`config.mk`:
```
export PLATFORM = asap7
export DESIGN_NAME = m3_phase_pwm_gen
export DESIGN_NICKNAME = d
export VERILOG_FILES = /design/src/rtl/m3_phase_pwm_gen.sv
export SDC_FILE = /design/constraint.sdc
export NUM_CORES = 1
export LEC_CHECK = 0
export ABC_AREA = 1
export BUFFER_PORTS_ARGS = -buffer_cell BUFx4_ASAP7_75t_R
export CAP_MARGIN = 10
export CORE_MARGIN = 1
export CORE_UTILIZATION = 59
export CORNER = TC
export DETAILED_ROUTE_END_ITERATION = 10
export PLACE_DENSITY = 0.86
export REMOVE_ABC_BUFFERS = 1
export SLEW_MARGIN = 15
export SYNTH_ARGS = -nofsm -noshare
export SYNTH_HDL_FRONTEND = slang
export SYNTH_SLANG_ARGS = --single-unit
```
`constraint.sdc`:
```
# times in ps, capacitances in fF
create_clock -name clkI -period 1120 [get_ports clkI]
set_input_delay 56 -clock clkI [delete_from_list [all_inputs] [get_ports clkI]]
set_output_delay 56 -clock clkI [all_outputs]
set_load 5 [all_outputs]
```
`src/rtl/m3_phase_pwm_gen.sv`:
```
// m3_phase_pwm_gen
//   Three-phase sine-weighted, centre-offset PWM generator with per-phase
//   dead-time insertion. Sits downstream of the power/speed calculator.
//
// Ports
//   clkI        system clock (1 MHz)
//   nRstI       asynchronous active-low reset
//   enableI     1 = run, 0 = idle (all gates off)
//   forceStopI  1 = all gates off from the next cycle, overrides everything
//   stepI       electrical angle index 0..11, 12..15 = idle
//   powerI      amplitude 0..1023
//   invRotateI  1 = reverse phase sequence (V and W swapped)
//   uHo..wLo    half-bridge gate drives, active-high
//   pwmSyncO    one-cycle pulse while the carrier counter is on its last count
module m3_phase_pwm_gen #(
  parameter int PWM_PERIOD = 40,
  parameter int DEAD_CLK   = 2
) (
  input  logic       clkI,
  input  logic       nRstI,
  input  logic       enableI,
  input  logic       forceStopI,
  input  logic [3:0] stepI,
  input  logic [9:0] powerI,
  input  logic       invRotateI,
  output logic       uHo,
  output logic       uLo,
  output logic       vHo,
  output logic       vLo,
  output logic       wHo,
  output logic       wLo,
  output logic       pwmSyncO
);

  localparam logic [7:0] CNT_LAST = 8'(PWM_PERIOD - 1);
  localparam logic [7:0] CNT_PRE  = 8'(PWM_PERIOD - 2);
  localparam logic [7:0] CMP_MID  = 8'((PWM_PERIOD * 128) >> 8);
  localparam logic [2:0] DEAD     = 3'(DEAD_CLK);

  function automatic logic signed [7:0] sineOf(input logic [3:0] k);
    case (k)
      4'd1:    return  8'sd64;
      4'd2:    return  8'sd110;
      4'd3:    return  8'sd127;
      4'd4:    return  8'sd110;
      4'd5:    return  8'sd64;
      4'd7:    return -8'sd64;
      4'd8:    return -8'sd110;
      4'd9:    return -8'sd127;
      4'd10:   return -8'sd110;
      4'd11:   return -8'sd64;
      default: return  8'sd0;
    endcase
  endfunction

  // Compare value for one phase: floor-scaled sine around mid-scale, then
  // mapped onto the carrier. m stays within 1..254, so cmp < PWM_PERIOD.
  function automatic logic [7:0] dutyOf(input logic [3:0] k, input logic [9:0] pwr);
    logic signed [18:0] s19;
    logic signed [18:0] p19;
    logic signed [18:0] prod;
    logic signed [18:0] mFull;
    logic        [7:0]  mByte;
    logic        [15:0] scaled;
    s19    = 19'(sineOf(k));
    p19    = {9'd0, pwr};
    prod   = s19 * p19;
    mFull  = (prod >>> 10) + 19'sd128;
    mByte  = 8'(mFull);
    scaled = 16'(mByte) * 16'(PWM_PERIOD);
    return 8'(scaled >> 8);
  endfunction

  logic       idle;
  logic       wasIdle;
  logic       load;
  logic [7:0] cnt;
  logic       syncQ;
  logic [3:0] idxPlus8;
  logic [3:0] idxPlus4;
  logic [7:0] cmpNew [3];
  logic [7:0] cmpReg [3];
  logic [7:0] cmpUse [3];
  logic       raw    [3];
  logic       rawPrev[3];
  logic       change [3];
  logic [2:0] dead   [3];
  logic [2:0] deadNext[3];
  logic       gateH  [3];
  logic       gateL  [3];

  assign idle = !enableI || forceStopI || (stepI > 4'd11);
  assign load = !idle && (wasIdle || cnt == CNT_LAST);

  // Stage p0: phase indices, new compares and raw comparator state
  always_comb begin
    idxPlus8 = (stepI >= 4'd4) ? stepI - 4'd4 : stepI + 4'd8;
    idxPlus4 = (stepI >= 4'd8) ? stepI - 4'd8 : stepI + 4'd4;
    cmpNew[0] = dutyOf(stepI, powerI);
    cmpNew[1] = dutyOf(invRotateI ? idxPlus4 : idxPlus8, powerI);
    cmpNew[2] = dutyOf(invRotateI ? idxPlus8 : idxPlus4, powerI);
    for (int i = 0; i < 3; i++) begin
      // The first run cycle after idle must already see the fresh compare at cnt=0.
      cmpUse[i] = wasIdle ? cmpNew[i] : cmpReg[i];
      raw[i]    = cnt < cmpUse[i];
      // Coming out of idle counts as an edge so the full dead-time is applied.
      change[i] = wasIdle || (raw[i] != rawPrev[i]);
      if (change[i]) begin
        deadNext[i] = DEAD;
      end else if (dead[i] != 3'd0) begin
        deadNext[i] = dead[i] - 3'd1;
      end else begin
        deadNext[i] = 3'd0;
      end
    end
  end

  // Stage p1: carrier, shadow compares, dead-time and registered gates
  always_ff @(posedge clkI or negedge nRstI) begin
    if (!nRstI) begin
      cnt     <= 8'd0;
      syncQ   <= 1'b0;
      wasIdle <= 1'b1;
      for (int i = 0; i < 3; i++) begin
        cmpReg[i]  <= CMP_MID;
        rawPrev[i] <= 1'b0;
        dead[i]    <= DEAD;
        gateH[i]   <= 1'b0;
        gateL[i]   <= 1'b0;
      end
    end else begin
      wasIdle <= idle;
      if (idle) begin
        cnt   <= 8'd0;
        syncQ <= 1'b0;
        for (int i = 0; i < 3; i++) begin
          dead[i]  <= DEAD;
          gateH[i] <= 1'b0;
          gateL[i] <= 1'b0;
        end
      end else begin
        cnt   <= (cnt == CNT_LAST) ? 8'd0 : cnt + 8'd1;
        syncQ <= (cnt == CNT_PRE);
        for (int i = 0; i < 3; i++) begin
          if (load) cmpReg[i] <= cmpNew[i];
          rawPrev[i] <= raw[i];
          dead[i]    <= deadNext[i];
          gateH[i]   <= !change[i] && (deadNext[i] == 3'd0) &&  raw[i];
          gateL[i]   <= !change[i] && (deadNext[i] == 3'd0) && !raw[i];
        end
      end
    end
  end

  assign uHo      = gateH[0];
  assign uLo      = gateL[0];
  assign vHo      = gateH[1];
  assign vLo      = gateL[1];
  assign wHo      = gateH[2];
  assign wLo      = gateL[2];
  assign pwmSyncO = syncQ;

endmodule

```
==> results.toml, run 1 <==
[die]
die_area_um2 = 401
core_um2 = 320
io-pin-count = 26
num_rows = 66
fp.dieW_um = 20.0
floorplan.initialDensity_pct = 59.8
dieHeight_um = 20.0

[global_route]
grtUsageTotal_pct = 10.7
grt_pass1_wl_um = 5990
grt-busiest-layer = "M3"
grt_util_m4_pct = 1.41
grt_pass1_vias = 13500
grt_overflow = 0
grt_max_degree = 47
grtUsagem2_pct = 23.7
m3_usage_pct = 25.2

[synth]
netlist_area_um2 = 192
synth_cell_type_count = 44
synth-seq-cells = 46
yosysMostFrequentCell = "INVx1"
synth_area_leaders = "FAx1, XOR2x2, NOR2x1"
synth_ff_type = "DFFASRHQNx1"
yosysSeqAreaShare_pct = 9.10
synth_area_leader_cell = "FAx1"
yosys_warnings = 1
synth_top_area_share_pct = 12.2
synth_common_cells = "INVx1, NOR2x1, NAND2x1, AOI21x1, OAI21x1"
async_flop_share_pct = 100
avgSynthCellArea_um2 = 0.108
synthCells = 1774

[sta]
clock_skew_ps = 4.34
slew-limit-headroom_pct = 37.0
max_slew.worst_pin.slew_ps = 202
drv_slew = 0
setup_viol = 0
period_needed_ps = 1084
fmaxAchievable_mhz = 922
finalCritPeriodShare_pct = 96.8
hold_viol = 0

[critical_path]
path_class = "in2reg"
worst-r2r-setup-slack_ps = 619
timing.rr.end = "cmpReg[12]"
cpPeakStageDelay_ps = 65
cp.arrival_ps = 1123
r2r_cells = 7
cp_data_required_time_ps = 1158
cp_max_fo = 8
cp_slowest_cell = "FAx1"
crit_top_cell = "NAND2x1"
crit_path_end_kind = "flip-flop"
timing.rr.start = "wasIdle"
startpoint_type = "primary input"

[pwr]
p_per_area_nw_per_um2 = 5440
p_total_mw = 1.13
leakagePower_nw = 164
ir_worst_vdd_mv = 2.48

[cells_and_area]
drive_gt1_share_pct = 26.1
layout.nets = 2064
stdcell_count = 2063
nFillCells = 1562
area_growth_pct = 8.75
finalInstanceArea_um2 = 208
antenna_cells = 0

[route]
drtIter0Drc = 252
drc_errors = 0
drtPass1Iterations = 4
wirelength_um = 3450
vias = 14000
avgViaCountPerCell = 6.80
avgRoutedWirePerCell_um = 1.67
detail-route-antenna-nets = 0

[placed_design]
io_buffers = 25
gp_congestion = 0.596
hpwlAfterDp_um = 3060
postPlaceCellArea_um2 = 205
place_inst = 2033

[clock_tree]
htree_levels = 2
clock_sinks = 46
tritoncts = "built"
clkLatencyLatePin_ps = 58
cts_buffer_depth = 2
root_buffer = "BUFx4"
cts_made_buffers = 5
clkTransAtPathRegs_ps = 25

[job]
cap_viol_max_count = 0

[run_status]
status = "completed"

[min_path]
hold_path_class = "in2async"
[report_power, final]
| group | switching (mW) | internal (mW) |
|---|---|---|
| Clock | 0.0155 | 0.0152 |
| Combinational | 0.600 | 0.444 |
| Sequential | 0.00815 | 0.0508 |
[cell usage in the layout, fill, tap and decap left out, types with 46 or more instances in the layout]
master / Yosys / layout
FAx1: 115 / 115
BUFx3: 6 / 115
AO21x1: 84 / 84
NAND2x1: 156 / 156
TIEHIx1: 1 / 46
NOR2x1: 211 / 210
DFFASRHQNx1: 46 / 46
INVx1: 356 / 355
AOI21x1: 148 / 148
XOR2x2: 120 / 120
AND2x2: 122 / 122
OAI21x1: 138 / 138
[registers in the layout, indices dropped and copies added (netlist names)]
signal / count
rawPrev: 3
wasIdle: 1
wHo: 1
pwmSyncO: 1
cnt: 8
vHo: 1
uHo: 1
dead: 9
uLo: 1
cmpReg: 18
vLo: 1
wLo: 1
[stage by stage]
stage	utilization (%)	hold WS (ps)	setup TNS [ps]	setup WS (ps)
2_1_floorplan	-	29.3	-20.4	-7.85
3_3_place_gp	64.1	55.9	-249	-25.0
3_5_place_dp	64.1	56.1	-563	-55.7
4_1_cts	64.4	18.6	0	10.3
5_1_grt	65.1	16.7	-22.1	-5.62
6_report	65.1	12.9	0	35.7
[metal layers]
metal / up-vias / routed length [um]
M1: 5520 / -
M2: 7735 / 1130
M3: 732 / 1960
M4: 38 / 331
M5: 0 / 31
M6: 0 / 0
M7: - / 0
[layout make-up]
type	instances	area (um2)	area share [%]
Tie cell	46	2.01	0.965
Timing Repair Buffer	145	13.3	6.40
Clock inverter	1	0.0875	0.0420
Clock buffer	7	0.889	0.427
Sequential cell	46	17.4	8.36
Multi-Input combinational cell	1313	154	74.0
Inverter	373	16.7	7.99
Tap cell	132	3.85	1.85
[cells by family (layout without fill, tap and decap cells)]
family	count (synthesis)	after routing	synth area share (%)
AND/OR/NAND/NOR	628	628	31.2
AO/OA/AOI/OAI	416	416	24.2
buffers and inverters	414	526	10.5
XOR/XNOR	144	144	12.1
adder cells (fa/ha/maj)	125	125	12.9
flip-flops	46	46	9.10
other	1	46	0.0228
[critical path, delay by kind of cell]
family	cells	cell delay [ps]
and+or+nand+nor	18	327
buffers and inverters	12	257
adders and majority gates	4	208
AOI/OAI and AO/OA	10	192
xor gates and xnor gates	2	74
[worst max-delay path by stage]
stage / from / endpoint / slack [ps] / cells after the start
after floorplan: stepI[2] / dead[0] / -8 / 36
after global placement: stepI[3] / dead[0] / -25 / 38
after detailed placement: stepI[2] / dead[3] / -56 / 45
after CTS: stepI[2] / dead[3] / 10 / 45
after global routing: stepI[3] / dead[2] / -6 / 40
final: stepI[2] / dead[3] / 36 / 46
[timing repair]
| item | in CTS | in global routing |
|---|---|---|
| setup buffers | 0 | 22 |
| gates resized for setup | 0 | 2 |
| hold buffers | 0 | 0 |
| setup endpoints to repair | 0 | 17 |
Note: power is estimated with default switching activity, not from simulation.
==> run 2, diff against run 1 <==
- CORE_UTILIZATION: 59 -> 55
- PLACE_DENSITY: 0.86 -> 0.81
==> results.toml, run 2 (synthesis results as in run 1) <==
[pwr]
leakagePower_nw = 163
p_per_area_nw_per_um2 = 5420
p_total_mw = 1.13
ir_worst_vdd_mv = 2.42

[sta]
fmaxAchievable_mhz = 931
max_slew.worst_pin.slew_ps = 206
period_needed_ps = 1075
hold_viol = 0
drv_slew = 0
slew-limit-headroom_pct = 35.6
rsz0062_at_grt = "true"
setup_viol = 0
hold_slack_ps = 14.8
clock_skew_ps = 4.05
finalCritPeriodShare_pct = 95.9

[die]
dieHeight_um = 20.7
num_rows = 68
fp.dieW_um = 20.7
io-pin-count = 26
core_um2 = 342
die_area_um2 = 427
floorplan.initialDensity_pct = 56.0

[job]
cap_viol_max_count = 0

[clock_tree]
cts_made_buffers = 5
clock_sinks = 46
cts_buffer_depth = 2
clkLatencyLatePin_ps = 59
tritoncts = "built"
postCtsHoldBufs = 0
clkTransAtPathRegs_ps = 28
htree_levels = 2
root_buffer = "BUFx4"

[route]
wirelength_m2_um = 1180
detail-route-antenna-nets = 0
wl_m4_um = 321
vias = 14000
route.m3.wl_um = 1930
drtPass1Iterations = 4
drtIter0Drc = 267
wirelength_um = 3450
avgRoutedWirePerCell_um = 1.67
avgViaCountPerCell = 6.78
drc_errors = 0

[global_route]
grt_max_degree = 47
grtUsageTotal_pct = 10.2
grt_overflow = 0
grt_pass1_wl_um = 6070
grt_pass1_vias = 13400

[cells_and_area]
antenna_cells = 0
drive_gt1_share_pct = 26.0
final_common_cell = "INVx1"
regMostFlops = "cmpReg"
top_regs = "cmpReg (18), dead (9), cnt (8)"
layout.nets = 2062
area_growth_pct = 8.59
final_cell_mix = "INVx1, NOR2x1, NAND2x1"
largest_reg_flops = 18

[critical_path]
cpPeakStageDelay_ps = 72
cp_max_fo = 7
startpoint_type = "primary input"
cp.depth = 41
path_class = "in2reg"
r2r_cells = 7
crit_top_cell = "NOR2x1"
crit_path_end_kind = "flip-flop"
cpLargestDelayFamily = "adder cells"
cp_data_required_time_ps = 1160
cp_slowest_cell = "FAx1"
critPathBufInv = 12
cp.arrival_ps = 1114

[placed_design]
hpwlAfterDp_um = 3050
gp_congestion = 0.578
io_buffers = 25

[min_path]
hold_path_class = "in2async"

[run_status]
status = "completed"
## run 2: cell count changes in the layout (fill, tap and decap cells not counted), sizes merged
cell,delta
INV,+1
BUF,-3
## run 2: area by class of cell
class                           count  area [um2]
Clock buffer                        6       0.714
Clock inverter                      2       0.190
Fill cell                        1812         134
Inverter                          373        16.7
Multi-Input combinational cell   1313         154
Sequential cell                    46        17.4
Tap cell                          136        3.97
Tie cell                           46        2.01
Timing Repair Buffer              143        13.0
## run 2: layer usage
| metal | share of wire [%] | vias up | global-route usage, % |
|---|---|---|---|
| M2 | 34 | 7746 | 23.3 |
| M4 | 9.3 | 26 | 1.38 |
| M1 | - | 5513 | - |
| M5 | 0.61 | 0 | 0.660 |
| M7 | 0 | - | 0 |
| M6 | 0 | 0 | 0 |
| M3 | 56 | 717 | 23.4 |
## run 2: where the power goes
group / switching [mW] / internal [mW] / total, mW
combinational: 0.597 / 0.444 / 1.04
sequential: 0.00812 / 0.0508 / 0.0589
clock: 0.0172 / 0.0129 / 0.0301
## run 2: worst paths after layout
| path | to | slack, ps | start |
|---|---|---|---|
| setup reg to reg | cmpReg[12] | 629 | wasIdle |
| hold / removal | dead[5] | 15 | nRstI |
| max in group asynchronous | cmpReg[4] | 1039 | nRstI |
| min in group clkI | cmpReg[4] | 57 | cmpReg[4] |
| hold reg to reg | cmpReg[4] | 57 | cmpReg[4] |
| setup / recovery | dead[5] | 45 | stepI[3] |
## run 2: metrics by stage
stage | instance area [um2] | TNS, ps | setup slack, ps | utilization [%] | std cells
CTS | 207 | 0 | 36.2 | 60.4 | 2048
global route | 208 | -14.4 | -7.76 | 60.9 | 2065
global placement | 206 | -87.6 | -14.5 | 60.1 | 2040
floorplan | 190 | -20.4 | -7.85 | - | 1778
detailed placement | 206 | -362 | -32.7 | 60.1 | 2040
finish | 208 | 0 | 45.4 | 60.9 | 2065
## run 2: what timing repair did
item                                    in CTS  in global routing
resized for setup                            0                  1
setup buffers                                0                 17
endpoints found under the setup margin       0                 16
==> run 3, diff against run 2 <==
- MAX_ROUTING_LAYER: not set -> M5
==> results.toml, run 3 (synthesis results as in run 1) <==
[route]
drtPass1Iterations = 4
detail-route-antenna-nets = 0
vias = 14000
avgRoutedWirePerCell_um = 1.65
wirelength_um = 3410
drc_errors = 0
drtIter0Drc = 238
avgViaCountPerCell = 6.76

[min_path]
hold_path_class = "in2async"

[die]
die_area_um2 = 427
core_um2 = 342
floorplan.initialDensity_pct = 56.0
dieHeight_um = 20.7
num_rows = 68
fp.dieW_um = 20.7
io-pin-count = 26

[pwr]
p_per_area_nw_per_um2 = 5400
leakagePower_nw = 163
ir_worst_vdd_mv = 2.29

[placed_design]
hpwlAfterDp_um = 3030
io_buffers = 25
gp_congestion = 0.657
place_inst = 2042

[critical_path]
cp_max_fo = 12
crit_path_end_kind = "flip-flop"
cpLargestDelayFamily = "simple AND/OR/NAND/NOR gates"
path_class = "in2reg"
cp.arrival_ps = 1109
critPathBufInv = 13
cp_slowest_cell = "FAx1"
startpoint_type = "primary input"
cpPeakStageDelay_ps = 64
crit_top_cell = "INVx1"
cp_data_required_time_ps = 1160

[clock_tree]
root_buffer = "BUFx4"
clkTransAtPathRegs_ps = 26
cts_buffer_depth = 2
cts_made_buffers = 5
tritoncts = "built"
clkLatencyLatePin_ps = 58
htree_levels = 2
postCtsHoldBufs = 0
clock_sinks = 46

[cells_and_area]
largest_reg_flops = 18
top_regs = "cmpReg (18), dead (9), cnt (8)"
utilization_pct = 60.8
final_common_cell = "INVx1"
regMostFlops = "cmpReg"
area_growth_pct = 8.49
drive_gt1_share_pct = 26.0
antenna_cells = 0
nFillCells = 1763
stdcell_count = 2065
final_cell_mix = "INVx1, NOR2x1, NAND2x1"
regArea_um2 = 17.4
multiInputGateArea_um2 = 154
layout.nets = 2062

[sta]
slew-limit-headroom_pct = 37.2
hold_viol = 0
drv_slew = 0
finalCritPeriodShare_pct = 95.5
max_slew.worst_pin.slew_ps = 201
period_needed_ps = 1069
setup_viol = 0
clock_skew_ps = 3.37
fmaxAchievable_mhz = 935

[job]
cap_viol_max_count = 0

[global_route]
grt_pass1_vias = 13400
grt_max_degree = 47
grtUsageTotal_pct = 13.1
grt_pass1_wl_um = 5990
grt_overflow = 0

[run_status]
status = "completed"
run 3: cell types whose count changed in the layout (fill, tap and decap cells not counted):
cell	delta
INVx1	-1
BUFx2	+1
BUFx10	-1
INVx5	-1
BUFx3	+1
INVx3	+1
INVx2	+1
BUFx6f	-1
run 3: what timing repair did:
item / in CTS / in global routing
setup buffers: 0 / 15
gates resized for setup: 0 / 1
setup endpoints to repair: 0 / 17
run 3: layout make-up:
cell class                 count  share of cell area (%)
multi-input combinational   1313                    74.1
sequential                    46                    8.38
inverter                     373                    8.02
timing repair buffer         143                    6.25
tap                          136                    1.91
tie                           46                   0.967
clock buffer                   6                   0.280
clock inverter                 2                  0.0771
run 3: through the flow:
stage	setup TNS, ps	cell area (um2)	setup WS [ps]	total power, mW	hold WS [ps]
2_1_floorplan	-20.4	190	-7.85	0.951	29.3
3_3_place_gp	-94.9	206	-15.7	1.07	56.6
3_5_place_dp	-390	206	-31.1	1.08	57.6
4_1_cts	0	207	36.1	1.11	17.3
5_1_grt	-6.72	208	-2.21	1.18	15.5
6_report	0	208	50.5	1.12	13.5
run 3: worst paths after layout:
kind	depth (start not counted)	startpoint	end	slack, ps
worst max-delay path	44	stepI[3]	dead[6]	51
worst min-delay path	1	nRstI	dead[3]	14
worst max register to register	7	wasIdle	cmpReg[12]	624
worst min register to register	1	cmpReg[16]	cmpReg[16]	57
max in group asynchronous	1	nRstI	cmpReg[2]	1038
min in group clkI	1	cmpReg[16]	cmpReg[16]	57
run 3: power breakdown:
part,internal (mW),switching (mW),leakage [nW]
clock network,0.00980,0.0161,0.844
logic,0.444,0.595,154
registers,0.0508,0.00826,7.42
total,0.504,0.620,163
run 3: per-layer routing:
layer	part of all wire, %	up-vias	wire [um]	track usage [%]
M7	0	-	0	-
M5	0.70	0	24	0.669
M6	0	0	0	-
M2	35	7735	1200	23.4
M1	-	5512	-	-
M4	9.1	25	310	1.24
M3	55	693	1880	22.8
run 3: worst reg2reg max path, stage by stage, from the launching register on:
cell,delay [ps]
DFFASRHQNx1,59
BUFx3,45
INVx2,112
AO21x1,56
AND2x2,73
INVx1,76
OR3x1,46
OAI21x1,10
